<file path="src/rtl/nibble_byte_fifo.sv">
// nibble_byte_fifo: packs pairs of nibbles into bytes and stores them in a small FIFO.
// The valid and toggle pins are asynchronous levels. Each pin goes through a
// two-flop synchroniser and a rising-edge detector. Each valid edge offers one
// nibble, and each toggle edge pops the head byte.
// Optional feature: define NIBFIFO_OVF_FLAG_EN to get a sticky overflow flag on ovf.
module nibble_byte_fifo #(
    parameter int NIB_W = 4,
    parameter int DEPTH = 4
) (
    input  logic                       clk,
    input  logic                       reset,
    input  logic [NIB_W-1:0]           din,
    input  logic                       valid,
    input  logic                       toggle,
    output logic [2*NIB_W-1:0]         dout,
    output logic [$clog2(DEPTH+1)-1:0] count,
    output logic                       full,
    output logic                       empty,
    output logic                       ovf
);

    localparam int CW = $clog2(DEPTH+1);
    localparam int PW = $clog2(DEPTH);

    localparam logic [0:0] HI_WAIT = 1'b0;
    localparam logic [0:0] LO_WAIT = 1'b1;

    logic [2:0]         v_sync, t_sync;
    logic               live0, live1;
    logic               v_arm, t_arm;
    logic               vstb, tstb;
    logic [0:0]         state;
    logic [NIB_W-1:0]   upper;
    logic               push, push_ok, pop_ok;
    logic [PW-1:0]      wr_ptr, rd_ptr;
    logic [2*NIB_W-1:0] mem [DEPTH];

    // Synchronise both pins and arm each edge detector only after a real low
    // sample, so a pin already high at reset release never produces a strobe.
    always_ff @(posedge clk or posedge reset) begin
        if (reset) begin
            v_sync <= '0;
            t_sync <= '0;
            live0  <= 1'b0;
            live1  <= 1'b0;
            v_arm  <= 1'b0;
            t_arm  <= 1'b0;
        end else begin
            v_sync <= {v_sync[1:0], valid};
            t_sync <= {t_sync[1:0], toggle};
            live0  <= 1'b1;
            live1  <= live0;
            if (live1 && !v_sync[1]) v_arm <= 1'b1;
            if (live1 && !t_sync[1]) t_arm <= 1'b1;
        end
    end

    // Rising-edge strobes; FIFO pop and push qualification.
    always_comb begin
        vstb    = v_sync[1] & ~v_sync[2] & v_arm;
        tstb    = t_sync[1] & ~t_sync[2] & t_arm;
        push    = (state == LO_WAIT) && vstb;
        pop_ok  = tstb && (count != '0);
        push_ok = push && (!full || pop_ok);
    end

    // Assembler: the first nibble becomes the upper half, the second completes the byte.
    always_ff @(posedge clk or posedge reset) begin
        if (reset) begin
            state <= HI_WAIT;
            upper <= '0;
        end else if (vstb) begin
            if (state == HI_WAIT) begin
                upper <= din;
                state <= LO_WAIT;
            end else begin
                state <= HI_WAIT;
            end
        end
    end

    // Pointers and occupancy; a push into a full FIFO without a pop is dropped.
    always_ff @(posedge clk or posedge reset) begin
        if (reset) begin
            wr_ptr <= '0;
            rd_ptr <= '0;
            count  <= '0;
        end else begin
            if (push_ok) wr_ptr <= wr_ptr + 1'b1;
            if (pop_ok)  rd_ptr <= rd_ptr + 1'b1;
            case ({push_ok, pop_ok})
                2'b10:   count <= count + 1'b1;
                2'b01:   count <= count - 1'b1;
                default: count <= count;
            endcase
        end
    end

    // Storage is not reset; its contents are hidden while count is zero.
    always_ff @(posedge clk) begin
        if (push_ok) mem[wr_ptr] <= {upper, din};
    end

    // Registered head byte, lagging pointer and count changes by one clock.
    always_ff @(posedge clk or posedge reset) begin
        if (reset) dout <= '0;
        else       dout <= empty ? '0 : mem[rd_ptr];
    end

    // Status flags derived from the registered count.
    always_comb begin
        full  = (count == CW'(DEPTH));
        empty = (count == '0);
    end

`ifdef NIBFIFO_OVF_FLAG_EN
    logic ovf_q;

    // Sticky overflow flag, set by a dropped push and held until reset.
    always_ff @(posedge clk or posedge reset) begin
        if (reset)                    ovf_q <= 1'b0;
        else if (push && !push_ok)    ovf_q <= 1'b1;
    end

    assign ovf = ovf_q;
`else
    assign ovf = 1'b0;
`endif

endmodule
</file>
<file path="config.mk">
export PLATFORM = asap7
export DESIGN_NAME = nibble_byte_fifo
export DESIGN_NICKNAME = d
export VERILOG_FILES = /design/src/rtl/nibble_byte_fifo.sv
export SDC_FILE = /design/constraint.sdc
export NUM_CORES = 1
export LEC_CHECK = 0
export BUFFER_PORTS_ARGS = -buffer_cell BUFx2_ASAP7_75t_R
export CAP_MARGIN = 25
export CORE_MARGIN = 1.5
export CORE_UTILIZATION = 45
export CORNER = WC
export CTS_CLUSTER_SIZE = 8
export DETAILED_ROUTE_END_ITERATION = 7
export PLACE_DENSITY_LB_ADDON = 0.15
export SLEW_MARGIN = 20
export SYNTH_ARGS = -nofsm -noshare
export SYNTH_HDL_FRONTEND = slang
export SYNTH_SLANG_ARGS = --single-unit
</file>
<file path="constraint.sdc">
# times in ps, capacitances in fF
create_clock -name clk -period 480 [get_ports clk]
set_clock_uncertainty 10 [all_clocks]
set_input_delay 48 -clock clk [delete_from_list [all_inputs] [get_ports clk]]
set_output_delay 48 -clock clk [all_outputs]
set_load 5 [all_outputs]
</file>
After elaboration in Yosys (flattened, before gate mapping)
Memory sizes are Yosys's and may differ from the RTL's.
Index checks and enable logic that the tools add are counted.

storage, ports and cells
  input bits = 8
  memories kept = 1
  memory bits (writable) = 32
  output and inout port bits = 14
  bits in registers = 30

cells by class
  equal/unequal tests = 3
  bitwise gates (word level) = 7
  mux-type cells = 5
  reductions and logical operators = 13
  $add $sub $neg = 4

memories
  name  depth  bits a word  rd ports  clocked after Yosys merged registers in  write ports  line  text
  mem   4      8            1         0                                        1            36    logic [2*NIB_W-1:0] mem [DEPTH];

operators by type and width
  operator               number
  $mux W8                1
  $pmux W3 S2            1
  $logic_and A1 B1 Y1    5
  $add A2 B1 Y2 const B  2
  $and A1 B1 Y1          4
  $add A3 B1 Y3 const B  1
  $eq A3 B3 Y1 const B   1
  $logic_not A1 Y1       3
  $logic_not A3 Y1       1
  $mux W1                3
  $not A1 Y1             3
  $reduce_bool A3 Y1     1
  $sub A3 B1 Y3 const B  1
  $eq A2 B1 Y1 const B   1
  $eq A2 B2 Y1 const B   1
  $reduce_and A2 Y1      1
  $reduce_bool A2 Y1     1
  $logic_or A1 B1 Y1     1

Logic depth before layout (Yosys ltp)
Gate-level depths: netlist of run 1.

  depth in word-level cells = 8
  gate-level depth with buffers = 7
  mapped depth without buffers = 6

Least setup slack after synthesis of run 1
Ideal clock, no wire load.

  kind = flip-flop to flip-flop
  from = register state
  to = memory mem[2][7] (netlist bit)
  path slack = 60.2 ps
  data required time = 441.7 ps
  clock period less this slack = 419.8 ps
  stages on the path, launching flop included = 8
  arrival = 381.5 ps
  path through = DFFASRHQNx1 -> BUFx6f -> OR4x1 -> OR4x1 -> BUFx6f -> BUFx12f -> NAND2x1 -> OA21x2

between the ends
  longest elaborated chain between the ends = 4

ends and longest elaborated chain
  item                           line  text
  from (decl)                    32    logic [0:0] state;
  from (signal assigned)         70    state <= HI_WAIT;
  from (signal assigned)         75    state <= LO_WAIT;
  from (signal assigned)         77    state <= HI_WAIT;
  $logic_and A1 B1 Y1            62    push = (state == LO_WAIT) && vstb;
  $logic_and A1 B1 Y1            64    push_ok = push && (!full || pop_ok);
  $mux W1                        101   if (push_ok) mem[wr_ptr] <= {upper, din};
  $mux W1 (not written as such)  101
  to (decl)                      36

No other way between the ends.

Worst setup path after layout of run 1
  from = register count[0]
  to = memory mem[1][6] (netlist bit)

between the ends
  longest elaborated chain between the ends = 6
  elaborated cells between the ends (all ways) = 8

ends and longest elaborated chain
  item                                                     line     text
  from (decl)                                              16       output logic [$clog2(DEPTH+1)-1:0] count,
  from (signal assigned)                                   92       2'b10: count <= count + 1'b1;
  from (signal assigned)                                   93       2'b01: count <= count - 1'b1;
  from (signal assigned)                                   94       default: count <= count;
  $eq A3 B3 Y1 or $reduce_bool A3 Y1 (tied branches)       112, 63
  $logic_not A1 Y1 or $logic_and A1 B1 Y1 (tied branches)  64, 63
  $logic_or A1 B1 Y1 (*)                                   64
  $logic_and A1 B1 Y1 (*)                                  64
  $mux W1 (*)                                              101
  $mux W1 (not written as such) (*)                        101

Every way passes the cells marked *; elsewhere a longest branch is shown, timed or not.

==> impl_metrics.yaml, run 1 <==
layout:
  area_growth_syn_to_layout_pct: 16.3
  nets: 352
  nFillCells: 460
  drive_gt1_frac: 0.372
  antenna_cells: 0
  final_cell_area_um2: 46.3
  instances_no_fill: 417
worst_setup_path:
  startpoint: "count[0]"
  criticalPathCategory: "flop to flop"
  start_kind: "flop"
  endpoint: "mem[1][6]"
  crit_path_end_kind: "flop"
  r2r_cells: 5
  ff2ff_setup_slack_ps: 45
  arrival_ps: 497
  r2r_start: "count[0]"
  crit_fanout: 7
  reg2reg_to: "mem[1][6]"
  crit_required_ps: 542
floorplan:
  initial_core_util: 0.464
  die_x_um: 12.4
  io_pins: 22
  fp.dieH_um: 12.4
  core_um2: 85.8
  die-area_um2: 154
  placementRows: 34
synth:
  async_flop_share: 0.484
  mappedNetlistArea_um2: 39.8
  synth_ff_type: "DFFHQNx1"
  yosys_warnings: 1
  synth_seq_area_share: 0.520
  synth_cell_types: 28
  syn_inst: 276
  syn_avg_cell_area_um2: 0.144
  ys_ff_latch: 62
clocking:
  cts_tree: "built"
  clk_latency_ps: 93
  numCtsBuffers: 9
  clockRootBuffer: "BUFx2"
  h-tree-depth: 3
  cts.clk_slew.worst_paths_ps: 46
  clk_path_buf_depth: 2
  ctsResizeCount: 0
  clock_sink_count: 62
sta:
  tns_ps: 0
  fin_hold_ws_ps: 9.10
  rsz0062_at_grt: "false"
  tightest_slew_ps: 195
  finalCriticalPeriod_ps: 435
  fin_crit_sh: 0.907
  drv_slew: 0
  max-slew-margin-rel: 0.391
  hold_viol: 0
  fmax_ghz: 2.30
  setup_viol: 0
power_and_ir_drop:
  powerDensity_nw_per_um2: 11900
  p_leak_nw: 445
  power.total_mw: 0.550
  vdd_ir_drop_max_mv: 3.11
global_route:
  overflow: 0
  grt_max_degree: 35
  groute.usage.overall: 0.0532
  grt_pass1_vias: 2184
  grt_pass1_wl_um: 1040
route:
  first_iter_violations: 68
  detail_route.wl_per_cell_um: 1.48
  drc: 0
  detail-route-antenna-nets: 0
  drtPass1Iterations: 2
  wl_um: 618
  route.vias.total: 2466
  via_per_inst: 5.91
place:
  portBuffers: 20
  place.detailed.hpwl_um: 445
  dp_cells: 389
  placed_area_um2: 43.6
  finalWeightedCongestion: 0.533
flow_run:
  cap_violations: 0
run_status:
  status: "complete, no violations"
hold_path:
  hold_path.class: "input port to asynchronous set/reset pin"
==> layout by cell type (no fill, tap or decap), types with 4 or more instances in the layout <==
cell,n
INVx1,42
XNOR2x2,5
AND2x2,7
AO21x1,14
BUFx2,47
DFFASRHQNx1,30
NAND2x1,45
DFFHQNx1,32
OA21x2,38
NOR2x1,7
OR4x1,4
TIEHIx1,31
OA211x2,17
==> synthesized netlist by cell type (all sizes together) (2+ instances only) <==
| library cell | n | area, um^2 |
|---|---|---|
| NAND2 | 45 | 3.94 |
| OA21 | 38 | 3.88 |
| OR4 | 6 | 0.642 |
| OR3 | 3 | 0.262 |
| BUF | 13 | 1.56 |
| AND4 | 4 | 0.423 |
| AND2 | 7 | 0.612 |
| NOR2 | 7 | 0.612 |
| OAI21 | 3 | 0.350 |
| INV | 44 | 1.94 |
| OA211 | 17 | 1.98 |
| AO21 | 14 | 1.22 |
| DFFASRHQN | 30 | 11.4 |
| XNOR2 | 5 | 0.802 |
| AND3 | 2 | 0.175 |
| DFFHQN | 32 | 9.33 |
==> what timing repair did <==
| item | CTS | global route |
|---|---|---|
| hold endpoints to repair | 48 | 1 |
| setup buffers | 0 | 0 |
| hold buffers | 11 | 1 |
==> worst max-delay path, stage by stage (launching register included) <==
cell and delay [ps]:
DFFASRHQNx1 124, NAND2x1 49, AO211x2 52, AND4x1 78, BUFx2 61, OA21x2 39
==> how the worst min path moves through the flow <==
stage	from	endpoint	cells after the start
finish	reset	live0	3
global route	din[3]	upper[3]	3
CTS	din[3]	upper[3]	3
detailed placement	toggle	t_sync[0]	1
global placement	valid	v_sync[0]	1
floorplan	toggle	t_sync[0]	0
==> area by class of cell <==
type	instances	area, um^2	area share
clock buffer	15	1.69	0.0365
clock inverter	1	0.0729	0.00158
inverter	44	1.95	0.0422
multi-input combinational	155	15.5	0.335
sequential	62	20.7	0.447
tap	68	1.98	0.0428
tie	32	1.40	0.0302
timing repair buffer	40	2.96	0.0640
==> logic make-up (layout without fill, tap and decap cells) <==
kind of cell / Yosys count / after routing / share of synthesized area
compound gates: 75 / 75 / 0.200
xor+xnor: 5 / 5 / 0.0201
buf+inv: 57 / 100 / 0.0879
flops: 62 / 62 / 0.520
other cells: 2 / 32 / 0.00220
simple gates: 75 / 75 / 0.170
==> flip-flops by register name (all words and copies together) (netlist names) <==
register	count
live1	1
t_sync	3
wr_ptr	2
v_sync	3
v_arm	1
mem	32
t_arm	1
upper	4
state	1
live0	1
rd_ptr	2
count	3
dout	8
==> power breakdown <==
part           switching [mW]  total, mW  leakage, nW  internal [mW]
Sequential             0.0327      0.234          177          0.201
Clock                  0.0415     0.0897         29.8         0.0483
Combinational           0.108      0.227          238          0.119
==> metrics by stage <==
| stage | setup WS, ps | utilization |
|---|---|---|
| global route | 31.9 | 0.540 |
| global placement | 54.2 | 0.509 |
| CTS | 45.1 | 0.539 |
| finish | 44.7 | 0.540 |
| detailed placement | 52.6 | 0.509 |
| floorplan | 60.2 | - |
==> per-layer routing <==
layer | vias up | share of wire | GRT usage | routed length, um
M3 | 93 | 0.42 | 0.0898 | 261
M7 | - | 0 | 0 | 0
M4 | 20 | 0.078 | 0.0168 | 48
M1 | 997 | - | - | -
M2 | 1356 | 0.47 | 0.136 | 288
M6 | 0 | 0 | 0 | 0
M5 | 0 | 0.031 | 0.0216 | 19
Note: power is estimated with default switching activity, not from simulation.
==> run 2, diff against run 1 <==
ABC_AREA = 1   (was default)
==> impl_metrics.yaml, run 2 <==
place:
  place.detailed.hpwl_um: 476
  finalWeightedCongestion: 0.511
  preCtsSetupSlack_ps: 63.9
  dp_cells: 407
  portBuffers: 20
clocking:
  clock_sink_count: 62
  clockRootBuffer: "BUFx2"
  cts.clk_slew.worst_paths_ps: 47
  cts_tree: "built"
  h-tree-depth: 3
  clk_path_buf_depth: 2
  numCtsBuffers: 9
  clk_latency_ps: 94
route:
  wl_um: 678
  drtPass1Iterations: 4
  detail-route-antenna-nets: 0
  via_per_inst: 5.74
  route.vias.total: 2538
  drc: 0
  detail_route.wl_per_cell_um: 1.53
  first_iter_violations: 57
sta:
  max-slew-margin-rel: 0.364
  drv_slew: 0
  fin_crit_sh: 0.939
  rsz0062_at_grt: "false"
  tns_ps: 0
  fin_ws_ps: 29.5
  hold_viol: 0
  finalCriticalPeriod_ps: 451
  fin_hold_ws_ps: 11.4
  tightest_slew_ps: 204
  fmax_ghz: 2.22
  setup_viol: 0
layout:
  layout_common_cells: "OAI21x1, INVx1, BUFx2, AO21x1, DFFHQNx1"
  antenna_cells: 0
  largest_reg_flops: 32
  area_growth_syn_to_layout_pct: 17.0
  nFillCells: 459
  final_common_cell: "OAI21x1"
  largestRegisters: "mem x32, dout x8, upper x4"
  regMostFlops: "mem"
  drive_gt1_frac: 0.218
  final_util: 0.543
  nets: 375
  instances_no_fill: 442
power_and_ir_drop:
  powerDensity_nw_per_um2: 12400
  vdd_ir_drop_max_mv: 2.96
  p_leak_nw: 446
synth:
  ys_ff_latch: 62
  syn_avg_cell_area_um2: 0.141
  yosysMostFrequentCell: "OAI21x1"
  mappedNetlistArea_um2: 42.1
  async_flop_share: 0.484
  synth_area_leaders: "DFFASRHQNx1, DFFHQNx1, OAI21x1"
  synth_seq_area_share: 0.492
  syn_inst: 298
  synth_ff_type: "DFFHQNx1"
  yosys_warnings: 1
  synth_cell_types: 21
  synth_top_cell_by_area: "DFFASRHQNx1"
  synth_top_area_frac: 0.270
  synthTopCellsByCount: "OAI21x1, INVx1, AO21x1, DFFHQNx1, DFFASRHQNx1"
worst_setup_path:
  crit_fanout: 9
  ff2ff_setup_slack_ps: 52
  crit_required_ps: 422
  r2r_cells: 7
  start_kind: "flop"
  r2r_start: "count[1]"
  crit_path_end_kind: "primary output"
  criticalPathCategory: "flop to primary output"
  reg2reg_to: "mem[1][3]"
  arrival_ps: 393
global_route:
  grt_max_degree: 31
  grt_pass1_vias: 2362
  groute.usage.overall: 0.0561
  overflow: 0
  grt_pass1_wl_um: 1150
floorplan:
  io_pins: 22
  fp.dieH_um: 12.7
  core_um2: 90.8
  initial_core_util: 0.464
  die_x_um: 12.7
  placementRows: 35
  die-area_um2: 161
hold_path:
  hold_path.class: "input port to asynchronous set/reset pin"
run_status:
  status: "complete, no violations"
flow_run:
  cap_violations: 0
run 2: changes by cell type after synthesis, moves of 5 or more:
cell	previous run	this run
NAND3x1	0	5
XOR2x2	0	8
OAI21x1	3	67
BUFx3	1	6
INVx1	43	60
OA21x2	38	4
NAND2x1	45	17
AO21x1	14	32
AOI21x1	0	8
XNOR2x2	5	0
OA211x2	17	0
AND2x2	7	0
run 2: worst max path at each step:
stage	slack (ps)	start	cells past startpoint	to
after global placement	70	v_arm	7	mem[3][4]
after global routing	2	count[0]	4	empty
after detailed placement	64	v_arm	7	mem[3][0]
final	29	count[0]	4	empty
after floorplan	72	count[1]	7	count[1]
after CTS	14	count[1]	4	empty
run 2: report_power, final:
part,switching [mW],leakage [nW],internal (mW)
Combinational,0.164,242,0.111
Clock,0.0414,31.2,0.0508
Sequential,0.0362,173,0.206
Total,0.242,446,0.367
run 2: kinds of logic after synthesis:
kind of cell / share of synthesized area
AOI/OAI and AO/OA: 0.284
buffers and inverters: 0.0942
other: 0.00208
DFF: 0.492
and+or+nand+nor: 0.0976
xor gates and xnor gates: 0.0305
run 2: metal layers:
layer,track usage,wire (um),vias to the layer above,share of wire
M1,-,-,1044,-
M3,0.104,316,77,0.47
M5,0.0186,16,0,0.024
M4,0.0195,39,25,0.058
M2,0.133,305,1392,0.45
M6,0,0,0,0
M7,0,0,-,0
run 2: cell type report:
cell class,instances,area [um^2],share of cell area
flip-flops and latches,62,20.7,0.420
multi-input cells,157,17.4,0.352
repair buffers,44,3.22,0.0654
inverters,61,2.73,0.0553
well taps,70,2.04,0.0414
clock buffers,15,1.76,0.0358
tie cells,32,1.40,0.0284
clock inverters,1,0.0729,0.00148
run 2: timing repair:
| action | 4_1_cts | 5_1_grt |
|---|---|---|
| gates resized for setup | 0 | 0 |
| hold buffers | 15 | 0 |
| endpoints found under the setup margin | 1 | 1 |
| pin swaps | 0 | 1 |
| endpoints found under the hold margin | 49 | 0 |
| setup buffers | 3 | 1 |
run 2: worst max-delay path, cell delays in order (launching register included):
cell         delay [ps]
DFFASRHQNx1         107
NAND3x1              53
INVx4                18
BUFx2                57
BUFx2                59
run 2: per-stage QoR:
| step | cell area [um^2] | power, mW |
|---|---|---|
| detailed placement | 46.1 | 0.519 |
| CTS | 49.2 | 0.613 |
| floorplan | 43.4 | 0.485 |
| global placement | 46.1 | 0.518 |
| finish | 49.3 | 0.610 |
| global route | 49.3 | 0.638 |
==> run 3, diff against run 2 <==
clock period = 380 ps   (was 480 ps; I/O delays follow)
==> impl_metrics.yaml, run 3 (synthesis gave the netlist of run 2 again) <==
layout:
  layout_common_cells: "BUFx2, OAI21x1, INVx1, AO21x1, DFFHQNx1"
  antenna_cells: 0
  final_util: 0.588
  nFillCells: 498
  nets: 412
  regMostFlops: "mem"
  area_growth_syn_to_layout_pct: 26.9
  largestRegisters: "mem x32, dout x8, upper x4"
  final_common_cell: "BUFx2"
  drive_gt1_frac: 0.303
  largest_reg_flops: 32
sta:
  finalCriticalPeriod_ps: 402
  drv_slew: 0
  hold_viol: 0
  rsz0062_at_grt: "true"
  fin_hold_ws_ps: 2.71
  fin_ws_ps: -22.2
  max-slew-margin-rel: 0.359
  setup_viol: 39
  tightest_slew_ps: 205
  fin_crit_sh: 1.06
  fmax_ghz: 2.49
flow_run:
  cap_violations: 0
worst_setup_path:
  crit_top_cell: "BUFx12f"
  crit_path_end_kind: "primary output"
  slowest_delay_ps: 115
  crit_chain: "BUFx3 -> NAND3x2 -> INVx4 -> BUFx12f -> BUFx12f"
  crit_family: "flip-flops"
  arrival_ps: 354
  crit_fanout: 2
  crit_required_ps: 332
  cpMaxStageDelayCell: "DFFASRHQNx1"
  start_kind: "flop"
  path_buf_inv: 4
  criticalPathCategory: "flop to primary output"
power_and_ir_drop:
  power_frac_seq: 0.371
  p_sw_frac: 0.392
  combPwrFrac: 0.483
  clkPwrFrac: 0.146
  vdd_ir_drop_max_mv: 4.70
  internal_power_mw: 0.504
  p_leak_nw: 539
  power.switching_mw: 0.325
  powerDensity_nw_per_um2: 15500
route:
  route.vias.total: 2796
  drtPass1Iterations: 2
  drc: 0
  via_per_inst: 5.84
  detail_route.wl_per_cell_um: 1.54
  detail-route-antenna-nets: 0
  wl_um: 737
  first_iter_violations: 60
place:
  finalWeightedCongestion: 0.534
  preCtsSetupSlack_ps: -3.00
  place.detailed.hpwl_um: 510
  portBuffers: 20
clocking:
  clk_latency_ps: 94
  numCtsBuffers: 9
  h-tree-depth: 3
  clock_sink_count: 62
  clk_path_buf_depth: 2
  clockRootBuffer: "BUFx2"
  cts_tree: "built"
  cts.clk_slew.worst_paths_ps: 51
floorplan:
  io_pins: 22
  fp.dieH_um: 12.7
  initial_core_util: 0.464
  core_um2: 90.8
  die-area_um2: 161
  die_x_um: 12.7
  placementRows: 35
global_route:
  overflow: 0
  grt_max_degree: 31
  groute.usage.overall: 0.0588
  grt_pass1_vias: 2543
  grt_pass1_wl_um: 1230
run_status:
  status: "finished, violations left"
  violations: "setup timing"
hold_path:
  hold_path.class: "input port to asynchronous set/reset pin"
[run 3: cell count changes in the layout (fill, tap and decap cells not counted), sizes merged]
cell | before | now
BUF | 59 | 96
[run 3: layer usage]
layer	wire length, um	GRT usage
M4	40	0.0159
M3	343	0.110
M6	0	0
M2	338	0.144
M5	15	0.0188
M7	0	0
[run 3: path summary, 6_finish.rpt]
check                      cells after the start  slack, ps        end      start
min in group clk                               4         10  mem[1][0]     din[0]
max in group asynchronous                      3        300   upper[3]      reset
setup / recovery                               5        -22      empty   count[1]
hold reg to reg                                1         57  t_sync[1]  t_sync[0]
hold / removal                                 3          3   count[1]      reset
setup reg to reg                               9        -18   count[2]   count[1]
[run 3: stage by stage]
stage / power [mW] / area, um^2 / instances / TNS (ps)
after floorplan: 0.614 / 43.7 / 328 / -584
after global placement: 0.674 / 48.3 / 433 / 0
after detailed placement: 0.677 / 48.3 / 433 / -3.50
after CTS: 0.823 / 52.9 / 474 / -402
after global routing: 0.862 / 53.4 / 479 / -1038
final: 0.830 / 53.4 / 479 / -285
[run 3: cell type report]
type	count	area, um^2	share of cell area
flip-flops and latches	62	20.7	0.387
well taps	70	2.04	0.0382
tie cells	32	1.40	0.0262
repair buffers	81	6.98	0.131
clock buffers	15	1.81	0.0338
inverters	61	2.77	0.0518
clock inverters	1	0.0729	0.00136
multi-input cells	157	17.7	0.330
[run 3: worst min-delay path: cells and delay by family]
kind	cells	cell delay, ps
buffers and inverters	3	127
[run 3: power by group through the flow]
stage	combinational, mW	clock [mW]	sequential, mW
CTS	0.391	0.122	0.310
finish	0.401	0.121	0.308
global route	0.423	0.127	0.312
detailed placement	0.361	0	0.316
global placement	0.357	0	0.316
floorplan	0.315	0	0.299
[run 3: repair_timing]
item	in CTS	in global routing
endpoints found under the hold margin	52	0
hold buffers	17	0
setup buffers	8	5
resized for setup	21	7
setup endpoints to repair	35	44
pin swaps	3	3
